## config.mk

```make
export PLATFORM = ihp-sg13g2
export DESIGN_NAME = regfile_scanner_flat
export DESIGN_NICKNAME = d
export VERILOG_FILES = /design/src/rtl/regfile_scanner_if.sv /design/src/rtl/regfile_scanner.sv /design/src/flat_wrapper.sv
export SDC_FILE = /design/constraint.sdc
export NUM_CORES = 1
export LEC_CHECK = 0
export BUFFER_PORTS_ARGS = -buffer_cell sg13g2_buf_4
export CORE_ASPECT_RATIO = 0.9
export CORE_MARGIN = 20
export CORE_UTILIZATION = 55
export DETAILED_ROUTE_END_ITERATION = 12
export HOLD_SLACK_MARGIN = 0.15
export PLACE_DENSITY = 0.82
export SKIP_LAST_GASP = 1
export SLEW_MARGIN = 10
export SYNTH_ARGS = -nofsm -noshare
export SYNTH_HDL_FRONTEND = slang
export SYNTH_SLANG_ARGS = --single-unit
```

## constraint.sdc

```tcl
create_clock -name clk -period 2.25 [get_ports clk]
set_input_delay 0.5625 -clock clk [delete_from_list [all_inputs] [get_ports clk]]
set_output_delay 0.5625 -clock clk [all_outputs]
set_load 0.005 [all_outputs]
```

## src/rtl/regfile_scanner_if.sv

```systemverilog
// Word stream from the register-file scanner to a trace sink.
// A word moves on a rising clk when OutValid && OutReady. While OutValid is high and OutReady is low, OutData and OutRegNum hold steady.
interface regfile_scanner_if #(
    parameter int ADDR_W = 5,
    parameter int DATA_W = 32
);
    logic              OutValid;
    logic              OutReady;
    logic [DATA_W-1:0] OutData;
    logic [ADDR_W-1:0] OutRegNum;

    modport master (output OutValid, output OutData, output OutRegNum, input OutReady);
    modport slave  (input OutValid, input OutData, input OutRegNum, output OutReady);
endinterface

```

## src/rtl/regfile_scanner.sv

```systemverilog
// Walks a register-file read port over FirstReg..LastReg and streams each word.
// Each word carries its register number. The module keeps a mod-2^32 checksum of the accepted words.
module regfile_scanner #(
    parameter int ADDR_W = 5,
    parameter int DATA_W = 32
) (
    input  logic              clk,
    input  logic              Reset,
    input  logic              Start,
    input  logic              Abort,
    input  logic [ADDR_W-1:0] FirstReg,
    input  logic [ADDR_W-1:0] LastReg,
    output logic [ADDR_W-1:0] RegNum,
    input  logic [DATA_W-1:0] RegData,
    regfile_scanner_if.master stream,
    output logic              Busy,
    output logic              Done,
    output logic              RangeErr,
    output logic [DATA_W-1:0] Checksum,
    output logic [1:0]        dbg_state
);
    typedef enum logic [1:0] {
        S_IDLE = 2'd0,
        S_READ = 2'd1,
        S_SEND = 2'd2,
        S_DONE = 2'd3
    } state_t;

    state_t            state, state_next;
    logic [ADDR_W-1:0] last_reg;
    logic              start_ok, range_bad, capture, accept, abort_scan, at_last;

    assign dbg_state = state;

    always_ff @(posedge clk) begin
        if (Reset) state <= S_IDLE;
        else       state <= state_next;
    end

    always_comb begin
        state_next = state;
        case (state)
            S_IDLE: if (start_ok) state_next = S_READ;
            S_READ: state_next = Abort ? S_IDLE : S_SEND;
            S_SEND: begin
                if (Abort)       state_next = S_IDLE;
                else if (accept) state_next = at_last ? S_DONE : S_READ;
            end
            S_DONE: state_next = S_IDLE;
            default: state_next = S_IDLE;
        endcase
    end

    // RegNum doubles as the scan pointer; it only advances when the last register has not been reached, so it never wraps.
    always_comb begin
        start_ok   = (state == S_IDLE) && Start && (FirstReg <= LastReg);
        range_bad  = (state == S_IDLE) && Start && (FirstReg > LastReg);
        capture    = (state == S_READ) && !Abort;
        abort_scan = ((state == S_READ) || (state == S_SEND)) && Abort;
        accept     = (state == S_SEND) && stream.OutValid && stream.OutReady && !Abort;
        at_last    = (RegNum == last_reg);
    end

    always_ff @(posedge clk) begin
        if (Reset) begin
            RegNum           <= '0;
            last_reg         <= '0;
            stream.OutValid  <= 1'b0;
            stream.OutData   <= '0;
            stream.OutRegNum <= '0;
            Checksum         <= '0;
            Busy             <= 1'b0;
            Done             <= 1'b0;
            RangeErr         <= 1'b0;
        end else begin
            RangeErr <= range_bad;
            Done     <= (state_next == S_DONE);
            Busy     <= (state_next == S_READ) || (state_next == S_SEND);
            if (start_ok) begin
                RegNum   <= FirstReg;
                last_reg <= LastReg;
                Checksum <= '0;
            end
            if (capture) begin
                stream.OutData   <= RegData;
                stream.OutRegNum <= RegNum;
                stream.OutValid  <= 1'b1;
            end else if (accept || abort_scan) begin
                stream.OutValid <= 1'b0;
            end
            if (accept) begin
                Checksum <= Checksum + stream.OutData;
                if (!at_last) RegNum <= RegNum + ADDR_W'(1);
            end
        end
    end
endmodule

```

## src/flat_wrapper.sv

```systemverilog
// flat-port wrapper written by rule: the top's interface ports become plain ports
module regfile_scanner_flat 
#(
    parameter int ADDR_W = 5,
    parameter int DATA_W = 32
)
  (clk, Reset, Start, Abort, FirstReg, LastReg, RegNum, RegData, Busy, Done, RangeErr, Checksum, dbg_state, stream_OutValid, stream_OutData, stream_OutRegNum, stream_OutReady);
  regfile_scanner_if #(.ADDR_W(ADDR_W), .DATA_W(DATA_W)) stream_i ();
  input  logic clk;
  input  logic Reset;
  input  logic Start;
  input  logic Abort;
  input  logic [ADDR_W-1:0] FirstReg;
  input  logic [ADDR_W-1:0] LastReg;
  output logic [ADDR_W-1:0] RegNum;
  input  logic [DATA_W-1:0] RegData;
  output logic Busy;
  output logic Done;
  output logic RangeErr;
  output logic [DATA_W-1:0] Checksum;
  output logic [1:0] dbg_state;
  output wire logic [$bits(stream_i.OutValid)-1:0] stream_OutValid;
  output wire logic [$bits(stream_i.OutData)-1:0] stream_OutData;
  output wire logic [$bits(stream_i.OutRegNum)-1:0] stream_OutRegNum;
  input wire logic [$bits(stream_i.OutReady)-1:0] stream_OutReady;
  assign stream_OutValid = stream_i.OutValid;
  assign stream_OutData = stream_i.OutData;
  assign stream_OutRegNum = stream_i.OutRegNum;
  assign stream_i.OutReady = stream_OutReady;
  regfile_scanner #(.ADDR_W(ADDR_W), .DATA_W(DATA_W)) u_core (.clk(clk), .Reset(Reset), .Start(Start), .Abort(Abort), .FirstReg(FirstReg), .LastReg(LastReg), .RegNum(RegNum), .RegData(RegData), .stream(stream_i), .Busy(Busy), .Done(Done), .RangeErr(RangeErr), .Checksum(Checksum), .dbg_state(dbg_state));
endmodule
```

==> results of run 1 <==
## area by class of cell
| cell class | count | area (um^2) | area share |
|---|---|---|---|
| multi-input cells | 550 | 5191 | 0.3933 |
| flip-flops and latches | 85 | 4171 | 0.3160 |
| repair buffers | 184 | 2270 | 0.1720 |
| clock buffers | 17 | 749.3 | 0.05677 |
| tie cells | 85 | 616.9 | 0.04674 |
| inverters | 26 | 141.5 | 0.01072 |
| clock inverters | 11 | 59.88 | 0.004536 |
## logic make-up (layout without fill, tap and decap cells)
logic type | count (synthesis) | after routing | share of synthesized area
compound gates | 189 | 189 | 0.1903
xor+xnor | 36 | 36 | 0.05246
buf+inv | 84 | 238 | 0.06339
flops | 85 | 85 | 0.4181
mux | 1 | 1 | 0.001822
other cells | 1 | 85 | 0.0007286
simple gates | 324 | 324 | 0.2732
## cell usage after synthesis (9+ instances only)
cell type | instances | area [um^2]
a21o_1 | 22 | 279.4
a21oi_1 | 84 | 762.0
a221oi_1 | 11 | 159.7
a22oi_1 | 17 | 184.4
and2_1 | 13 | 117.9
buf_1 | 50 | 362.9
dfrbpq_1 | 85 | 4164
inv_1 | 26 | 141.5
nand2_1 | 113 | 820.1
nand2b_1 | 10 | 90.72
nand3_1 | 17 | 154.2
nor2_1 | 80 | 580.6
nor2b_1 | 12 | 108.9
nor3_1 | 32 | 290.3
nor4_1 | 10 | 108.9
o21ai_1 | 53 | 480.8
or2_1 | 9 | 81.65
xnor2_1 | 22 | 319.3
xor2_1 | 14 | 203.2
## cells in the final DEF (no fill, tap or decap), types with 3 or more instances in the layout
master    netlist  routed
buf_4           2     127
nand2_1       113     113
tiehi           1      85
a21oi_1        84      84
dfrbpq_1       85      81
nor2_1         80      78
o21ai_1        53      53
buf_1          50      50
inv_1          26      37
nor3_1         32      30
xnor2_1        22      22
a21o_1         22      22
nand3_1        17      17
a22oi_1        17      17
buf_16          0      16
xor2_1         14      14
and2_1         13      13
nor2b_1        12      12
a221oi_1       11      11
nand2b_1       10      10
nor4_1         10       9
or2_1           9       9
buf_2           3       7
nand4_1         6       6
or4_1           6       6
nor2_2          2       4
dfrbpq_2        0       4
and4_1          3       3
nor3_2          1       3
and3_1          3       3
nand3b_1        3       3
## per-stage QoR
stage	util	hold WS, ps	instance area, um^2	setup WS, ps
finish	0.7473	305.0	13200	80.12
CTS	0.7414	306.1	13100	-13.49
global route	0.7473	326.4	13200	-106.3
global placement	0.6952	290.3	12280	156.2
detailed placement	0.6952	296.7	12280	60.06
floorplan	-	285.5	10570	215.2
## critical path, cell delays in order, from the launching register on
cell and delay, ps:
dfrbpq_1 220, a22oi_1 150, or3_1 120, a21oi_1 90, nor4_2 240, o21ai_1 130
a221oi_1 220, o21ai_1 130, a21o_1 170, nand2_2 60, nand2_1 70, o21ai_1 190
or4_1 150, nand4_1 100
## repair_timing
item,4_1_cts,5_1_grt
hold buffers,0,0
setup buffers,0,9
pin swaps,0,11
endpoints found under the setup margin,3,10
gates resized for setup,1,8
## per-layer routing
| layer | up-vias | wire length (um) | global-route usage |
|---|---|---|---|
| Metal5 | - | 11 | 0 |
| Metal4 | 4 | 1141 | 0.004130 |
| Metal3 | 203 | 9888 | 0.1549 |
| Metal2 | 2553 | 12490 | 0.2726 |
| Metal1 | 2898 | - | - |
## power by group through the flow
stage | Combinational [W] | Sequential [W] | Clock (W)
floorplan | 0.000123 | 0.00212 | 0
global placement | 0.000222 | 0.00213 | 0
detailed placement | 0.000229 | 0.00213 | 0
CTS | 0.000231 | 0.00211 | 0.00160
global route | 0.000261 | 0.00211 | 0.00167
finish | 0.000235 | 0.00211 | 0.00158
## worst paths after layout
kind,end,start,cells after the start
worst min-delay path,u_core.stream.OutRegNum[4],u_core.stream.OutRegNum[4],2
worst max-delay path,u_core.Checksum[15],u_core.stream.OutData[1],13
worst max register to register,u_core.Checksum[15],u_core.stream.OutData[1],13
worst min register to register,u_core.stream.OutRegNum[4],u_core.stream.OutRegNum[4],2
==> results.cfg, run 1 <==
[outcome]
status = finished with violations
violations = fanout limit

[setup_path]
arrival_ps = 2330
startpoint_type = register
path_max_fanout = 5
path_class = register to register
worstPathRequired_ps = 2410
end_kind = register
r2r_slack_ps = 80

[flow_run]
drv_cap = 0

[drt]
dr.pass1.iters = 5
drc_errors = 0
drt_iter0_drc = 321
via_per_inst = 5.906
ant_nets = 0
detailroute.via_count = 5658
drt-total-wl_mm = 23.53
avgRoutedWirePerCell_um = 24.56

[clock_network]
path_clk_slew_ps = 30
insertion_delay_ps = 290
cts_root_buf = buf_8
cts_tree = built
cts_buffers = 17
cts_num_sinks = 85
clockBufferDepth = 2
htree_levels = 4

[pwr]
combPwrFrac = 0.060
total_power_w = 0.003928
power_density_mw_per_mm2 = 297.6
vdd_drop_max_v = 0.004955
pwr-share-clk = 0.403
power.share.sequential = 0.537
switching_power_w = 0.0006567
leakage_nw = 369.9
switching_share = 0.1672
p_int_w = 0.003271

[timing]
finalSetupTns_ps = 0
rsz0062_at_grt = yes
drv_fanout = 1
maxSlewHeadroom = 0.8370
setup_viol = 0
timing.fmax_mhz = 460.9
min_period_over_period = 0.9644
min_period_ps = 2170
worst_pin_slew_ps = 408.7
hold_viol_final = 0
fin_skew_ps = 6.091
maxSlewViolCount = 0

[finish]
diodes = 0
fillers = 807
fin_cells = 958
drive_gt1_frac = 0.1743
layout.nets = 996
top_regs = u_core.Checksum x32, u_core.stream.OutData x32
syn2layout_area_growth_pct = 32.51

[synth]
synthesis.area_mm2 = 0.009961
yosys_warnings = 1
ys_types = 35
synthCells = 720
avgSynthCellArea_um2 = 13.83
ys.flop_type = dfrbpq_1
yosys_register_bits = 85
ys_seq_area_frac = 0.4181

[grt]
overflow = 0
grt_pass1_wl_mm = 37.16
grt_pass1_vias = 5594
grt_antenna_before_repair = 0
grtUsageTotal = 0.1043
grt_max_degree = 17

[hold_path]
hold_path_class = register to register

[die]
ios = 127
fp.dieW_um = 181.9
taps = 0
num_rows = 33
die_h_um = 167.7
die_area_mm2 = 0.03049
coreArea_mm2 = 0.01766
start_util = 0.5639

[placement]
port_buffers = 126
dpl.hpwl_mm = 18.36
dp_cells = 921
gp_congestion = 0.5512
No activity file was read; power rests on OpenSTA's default activity.
==> inputs of run 2 (changes only) <==
==> constraint.sdc (replaced) <==
create_clock -name clk -period 2.4 [get_ports clk]
set_input_delay 0.6 -clock clk [delete_from_list [all_inputs] [get_ports clk]]
set_output_delay 0.6 -clock clk [all_outputs]
set_load 0.005 [all_outputs]
==> run 2 against run 1 <==
Effect of this change: the run still ends with fanout limit unresolved; hold slack about the same; critical path depth unchanged; via count decreased by 0.83%; setup slack better by 140 ps; clock skew hardly changed; power down 6.3%; cell area shrank 1.0%; sequential share of layout area up 0.26 points; die area did not move; largest power group unchanged.
==> results.cfg, run 2 (same netlist as run 1, synthesis figures left out) <==
[clock_network]
insertion_delay_ps = 300
cts_num_sinks = 85
cts_tree = built
cts_buffers = 17
path_clk_slew_ps = 30
clockBufferDepth = 2
htree_levels = 4
cts_root_buf = buf_8
cts_setup_buffers = 0

[drt]
drt-total-wl_mm = 22.66
detailroute.via_count = 5611
drc_errors = 0
via_per_inst = 5.925
dr.pass1.iters = 5
drt_iter0_drc = 334
avgRoutedWirePerCell_um = 23.93
ant_nets = 0

[timing]
drv_fanout = 1
timing.fmax_mhz = 458.8
hold_viol_final = 0
min_period_over_period = 0.9082
finalSetupTns_ps = 0
holdWs_ps = 305.2
maxSlewHeadroom = 0.8546
fin_skew_ps = 5.794
maxSlewViolCount = 0
rsz0062_at_grt = no
worst_pin_slew_ps = 364.5
setup_viol = 0
min_period_ps = 2180

[setup_path]
path_max_fanout = 5
arrival_ps = 2340
reg2regPathDepth = 13
startpoint_type = register
critPathSlowestCell = nor4_2
cp_slowest_stage_delay_ps = 280
worstPathRequired_ps = 2560
end_kind = register
path_class = register to register
cp_common_cell = o21ai_1
cp_cell_sequence = a22oi_1 > or3_1 > a21oi_1 > nor4_2 > o21ai_1 > a221oi_1 > o21ai_1 > a21o_1 > nor2_2 > nor2_1 > o21ai_1 > or4_1 > nand4_1

[grt]
grt_max_degree = 17
grt_antenna_before_repair = 0
overflow = 0
grtUsageTotal = 0.1013
grt_pass1_vias = 5598
grt_pass1_wl_mm = 36.38

[finish]
syn2layout_area_growth_pct = 31.18
fillers = 839
top_regs = u_core.Checksum x32, u_core.stream.OutData x32
final_common_cell = buf_4
final_cell_mix = buf_4, nand2_1, dfrbpq_1, tiehi, a21oi_1
layout.nets = 985
drive_gt1_frac = 0.1595
fin_cells = 947
diodes = 0

[outcome]
status = finished with violations
violations = fanout limit

[placement]
gp_congestion = 0.5563
dp_cells = 919
port_buffers = 126
dpl.hpwl_mm = 17.80

[pwr]
leakage_nw = 372.1
vdd_drop_max_v = 0.003245
power_density_mw_per_mm2 = 281.6

[hold_path]
holdPathStages = 2
hold_path_class = register to register

[flow_run]
drv_cap = 0

[die]
fp.dieW_um = 181.9
start_util = 0.5639
coreArea_mm2 = 0.01766
taps = 0
die_h_um = 167.7
die_area_mm2 = 0.03049
ios = 127
num_rows = 33
## run 2: cell types whose count changed in the layout (fill, tap and decap cells not counted), sizes merged
cell  change
buf      -11
## run 2: worst paths after layout
check	start	to	slack, ps
max	u_core.stream.OutData[1]	u_core.Checksum[15]	220
min	u_core.stream.OutRegNum[1]	u_core.stream.OutRegNum[1]	310
max reg2reg	u_core.stream.OutData[1]	u_core.Checksum[15]	220
min reg2reg	u_core.stream.OutRegNum[1]	u_core.stream.OutRegNum[1]	310
## run 2: worst max-delay path, delay by kind of cell (launching register included)
| family | cells | cell delay [ps] |
|---|---|---|
| AOI/OAI and AO/OA | 7 | 1070 |
| DFF | 1 | 220 |
| and+or+nand+nor | 6 | 770 |
## run 2: what timing repair did
action | in CTS | in global routing
setup endpoints to repair | 0 | 3
hold buffers | 0 | 0
gates resized for setup | 0 | 1
## run 2: per-stage QoR
stage                     power (W)  setup WS (ps)  instance area [um^2]    util
after floorplan            0.002100          327.7                 10570       -
after detailed placement   0.002208          235.0                 12250  0.6936
after global placement     0.002200          305.6                 12250  0.6936
after global routing       0.003782          50.40                 13070  0.7398
after CTS                  0.003696          216.3                 13060  0.7394
final                      0.003680          220.3                 13070  0.7398
## run 2: layout make-up
cell class / instances / area, um^2 / area share
clock inverters: 11 / 59.88 / 0.004582
repair buffers: 173 / 2170 / 0.1661
flip-flops and latches: 85 / 4164 / 0.3187
clock buffers: 17 / 749.3 / 0.05735
tie cells: 85 / 616.9 / 0.04721
multi-input cells: 550 / 5166 / 0.3953
inverters: 26 / 141.5 / 0.01083
## run 2: where the power goes
| part | switching (W) | internal (W) |
|---|---|---|
| clock | 0.000475 | 0.00101 |
| sequential | 0.0000255 | 0.00195 |
| combinational | 0.000115 | 0.000100 |
| total | 0.000616 | 0.00306 |
## run 2: layer usage
| metal | GRT usage | routed length [um] | up-vias |
|---|---|---|---|
| Metal1 | - | - | 2880 |
| Metal2 | 0.2628 | 11940 | 2540 |
| Metal3 | 0.1539 | 9718 | 191 |
| Metal4 | 0.001770 | 1002 | 0 |
| Metal5 | 0 | 0 | - |
==> inputs of run 3 (changes only) <==
--- a/config.mk
+++ b/config.mk
@@ -7,7 +7,6 @@
 export LEC_CHECK = 0
 export BUFFER_PORTS_ARGS = -buffer_cell sg13g2_buf_4
 export CORE_ASPECT_RATIO = 0.9
-export CORE_MARGIN = 20
 export CORE_UTILIZATION = 55
 export DETAILED_ROUTE_END_ITERATION = 12
 export HOLD_SLACK_MARGIN = 0.15
==> run 3 against run 2 <==
Effect of this change: the flow still finishes with violations (fanout limit); flip-flop and latch count unchanged; highest routed layer is now Metal5; fmax decreased by 0.32%; clock power about the same; sequential power about the same; global-route usage increased by 0.63 points; clock-buffer cell count unchanged; critical path type unchanged; critical path depth unchanged; register-to-register slack about the same.
==> results.cfg, run 3 (same netlist as run 1, synthesis figures left out) <==
[outcome]
status = finished with violations
violations = fanout limit

[setup_path]
cp_common_cell = o21ai_1
path_buf_inv = 0
arrival_ps = 2350
end_kind = register
cp_cell_sequence = a22oi_1 > or3_1 > a21oi_1 > nor4_2 > o21ai_1 > a221oi_1 > o21ai_1 > a21o_1 > nor2_2 > nor2_1 > o21ai_1 > or4_1 > nand4_1
critPathSlowestCell = nor4_2
cp_top_family = compound AO/OA/AOI/OAI gates
path_class = register to register
path_max_fanout = 6
startpoint_type = register
cp_slowest_stage_delay_ps = 250
worstPathRequired_ps = 2560

[drt]
ant_nets = 0
drt-total-wl_mm = 22.71
drc_errors = 0
wl_metal3_mm = 9.728
dr.pass1.iters = 5
wl_metal2_mm = 12.03
avgRoutedWirePerCell_um = 23.98
metal4RoutedLength_um = 921
via_per_inst = 5.879
drt_iter0_drc = 426
detailroute.via_count = 5567

[finish]
top_regs = u_core.Checksum x32, u_core.stream.OutData x32
drive_gt1_frac = 0.1616
final_util = 0.7428
final_common_cell = buf_4
layout.nets = 985
syn2layout_area_growth_pct = 31.28
fillers = 808
diodes = 0
final_cell_mix = buf_4, nand2_1, dfrbpq_1, tiehi, a21oi_1

[timing]
setup_slack_ps = 213.3
setup_viol = 0
timing.fmax_mhz = 457.3
min_period_ps = 2187
finalSetupTns_ps = 0
drv_fanout = 1
worst_pin_slew_ps = 378.0
maxSlewHeadroom = 0.8492
maxSlewViolCount = 0
rsz0062_at_grt = yes
min_period_over_period = 0.9111
hold_viol_final = 0
fin_skew_ps = 7.430

[flow_run]
drv_cap = 0

[die]
taps = 0
die_h_um = 162.7
coreArea_mm2 = 0.01760
num_rows = 33
fp.dieW_um = 176.9
start_util = 0.5659
ios = 127
die_area_mm2 = 0.02877

[pwr]
total_power_w = 0.003676
power_density_mw_per_mm2 = 281.1
vdd_drop_max_v = 0.007781
leakage_nw = 374.3

[clock_network]
cts_hold_buf = 0
insertion_delay_ps = 290
cts_buffers = 17
clockBufferDepth = 2
cts_num_sinks = 85
path_clk_slew_ps = 30
htree_levels = 4
cts_root_buf = buf_8
cts_tree = built

[grt]
grt_pass1_wl_mm = 36.25
overflow = 0
grt_pass1_vias = 5505
grt_max_degree = 17
grt_antenna_before_repair = 0
grtUsageTotal = 0.1077

[hold_path]
hold_path_class = register to register

[placement]
place_ws_ps = 215.3
gp_congestion = 0.5228
dpl.hpwl_mm = 17.87
port_buffers = 126
run 3: changes by cell type in the layout (fill, tap and decap cells not counted):
| cell | previous run | this run |
|---|---|---|
| buf_1 | 47 | 45 |
| buf_2 | 0 | 1 |
| buf_4 | 126 | 127 |
run 3: tightest hold or removal path: stages (launching register included):
cell and delay, ps:
dfrbpq_1 180, nand2_1 40, a21oi_1 60
run 3: area by class of cell:
type	count	area [um^2]	share of cell area
tie	85	616.9	0.04718
timing repair buffer	173	2179	0.1666
sequential	85	4164	0.3184
inverter	26	141.5	0.01082
clock buffer	17	749.3	0.05731
multi-input combinational	550	5166	0.3950
clock inverter	11	59.88	0.004579
run 3: per-stage QoR:
| stage | std cells | area (um^2) | hold WS (ps) |
|---|---|---|---|
| floorplan | 804 | 10570 | 285.5 |
| global placement | 919 | 12260 | 291.4 |
| detailed placement | 919 | 12260 | 297.9 |
| CTS | 947 | 13070 | 311.2 |
| global route | 947 | 13080 | 323.2 |
| finish | 947 | 13080 | 307.5 |
run 3: final timing paths:
path | from | endpoint | slack [ps] | cells after the start
setup / recovery | u_core.stream.OutData[0] | u_core.Checksum[15] | 210 | 13
hold / removal | u_core.stream.OutRegNum[3] | u_core.stream.OutRegNum[3] | 310 | 2
setup reg to reg | u_core.stream.OutData[0] | u_core.Checksum[15] | 210 | 13
hold reg to reg | u_core.stream.OutRegNum[3] | u_core.stream.OutRegNum[3] | 310 | 2
run 3: power by group:
| part | total (W) | internal [W] | switching, W |
|---|---|---|---|
| registers | 0.00198 | 0.00195 | 0.0000254 |
| clock network | 0.00148 | 0.00101 | 0.000471 |
| logic | 0.000216 | 0.000101 | 0.000115 |
| total | 0.00368 | 0.00306 | 0.000611 |
run 3: metal layers:
layer,part of all wire,GRT usage,up-vias
Metal5,0.0012,0,-
Metal4,0.041,0.002215,6
Metal3,0.43,0.1609,199
Metal2,0.53,0.2815,2486
Metal1,-,-,2876
run 3: what timing repair did:
item,4_1_cts,5_1_grt
endpoints found under the setup margin,0,4
gates resized for setup,0,1
setup buffers,0,0
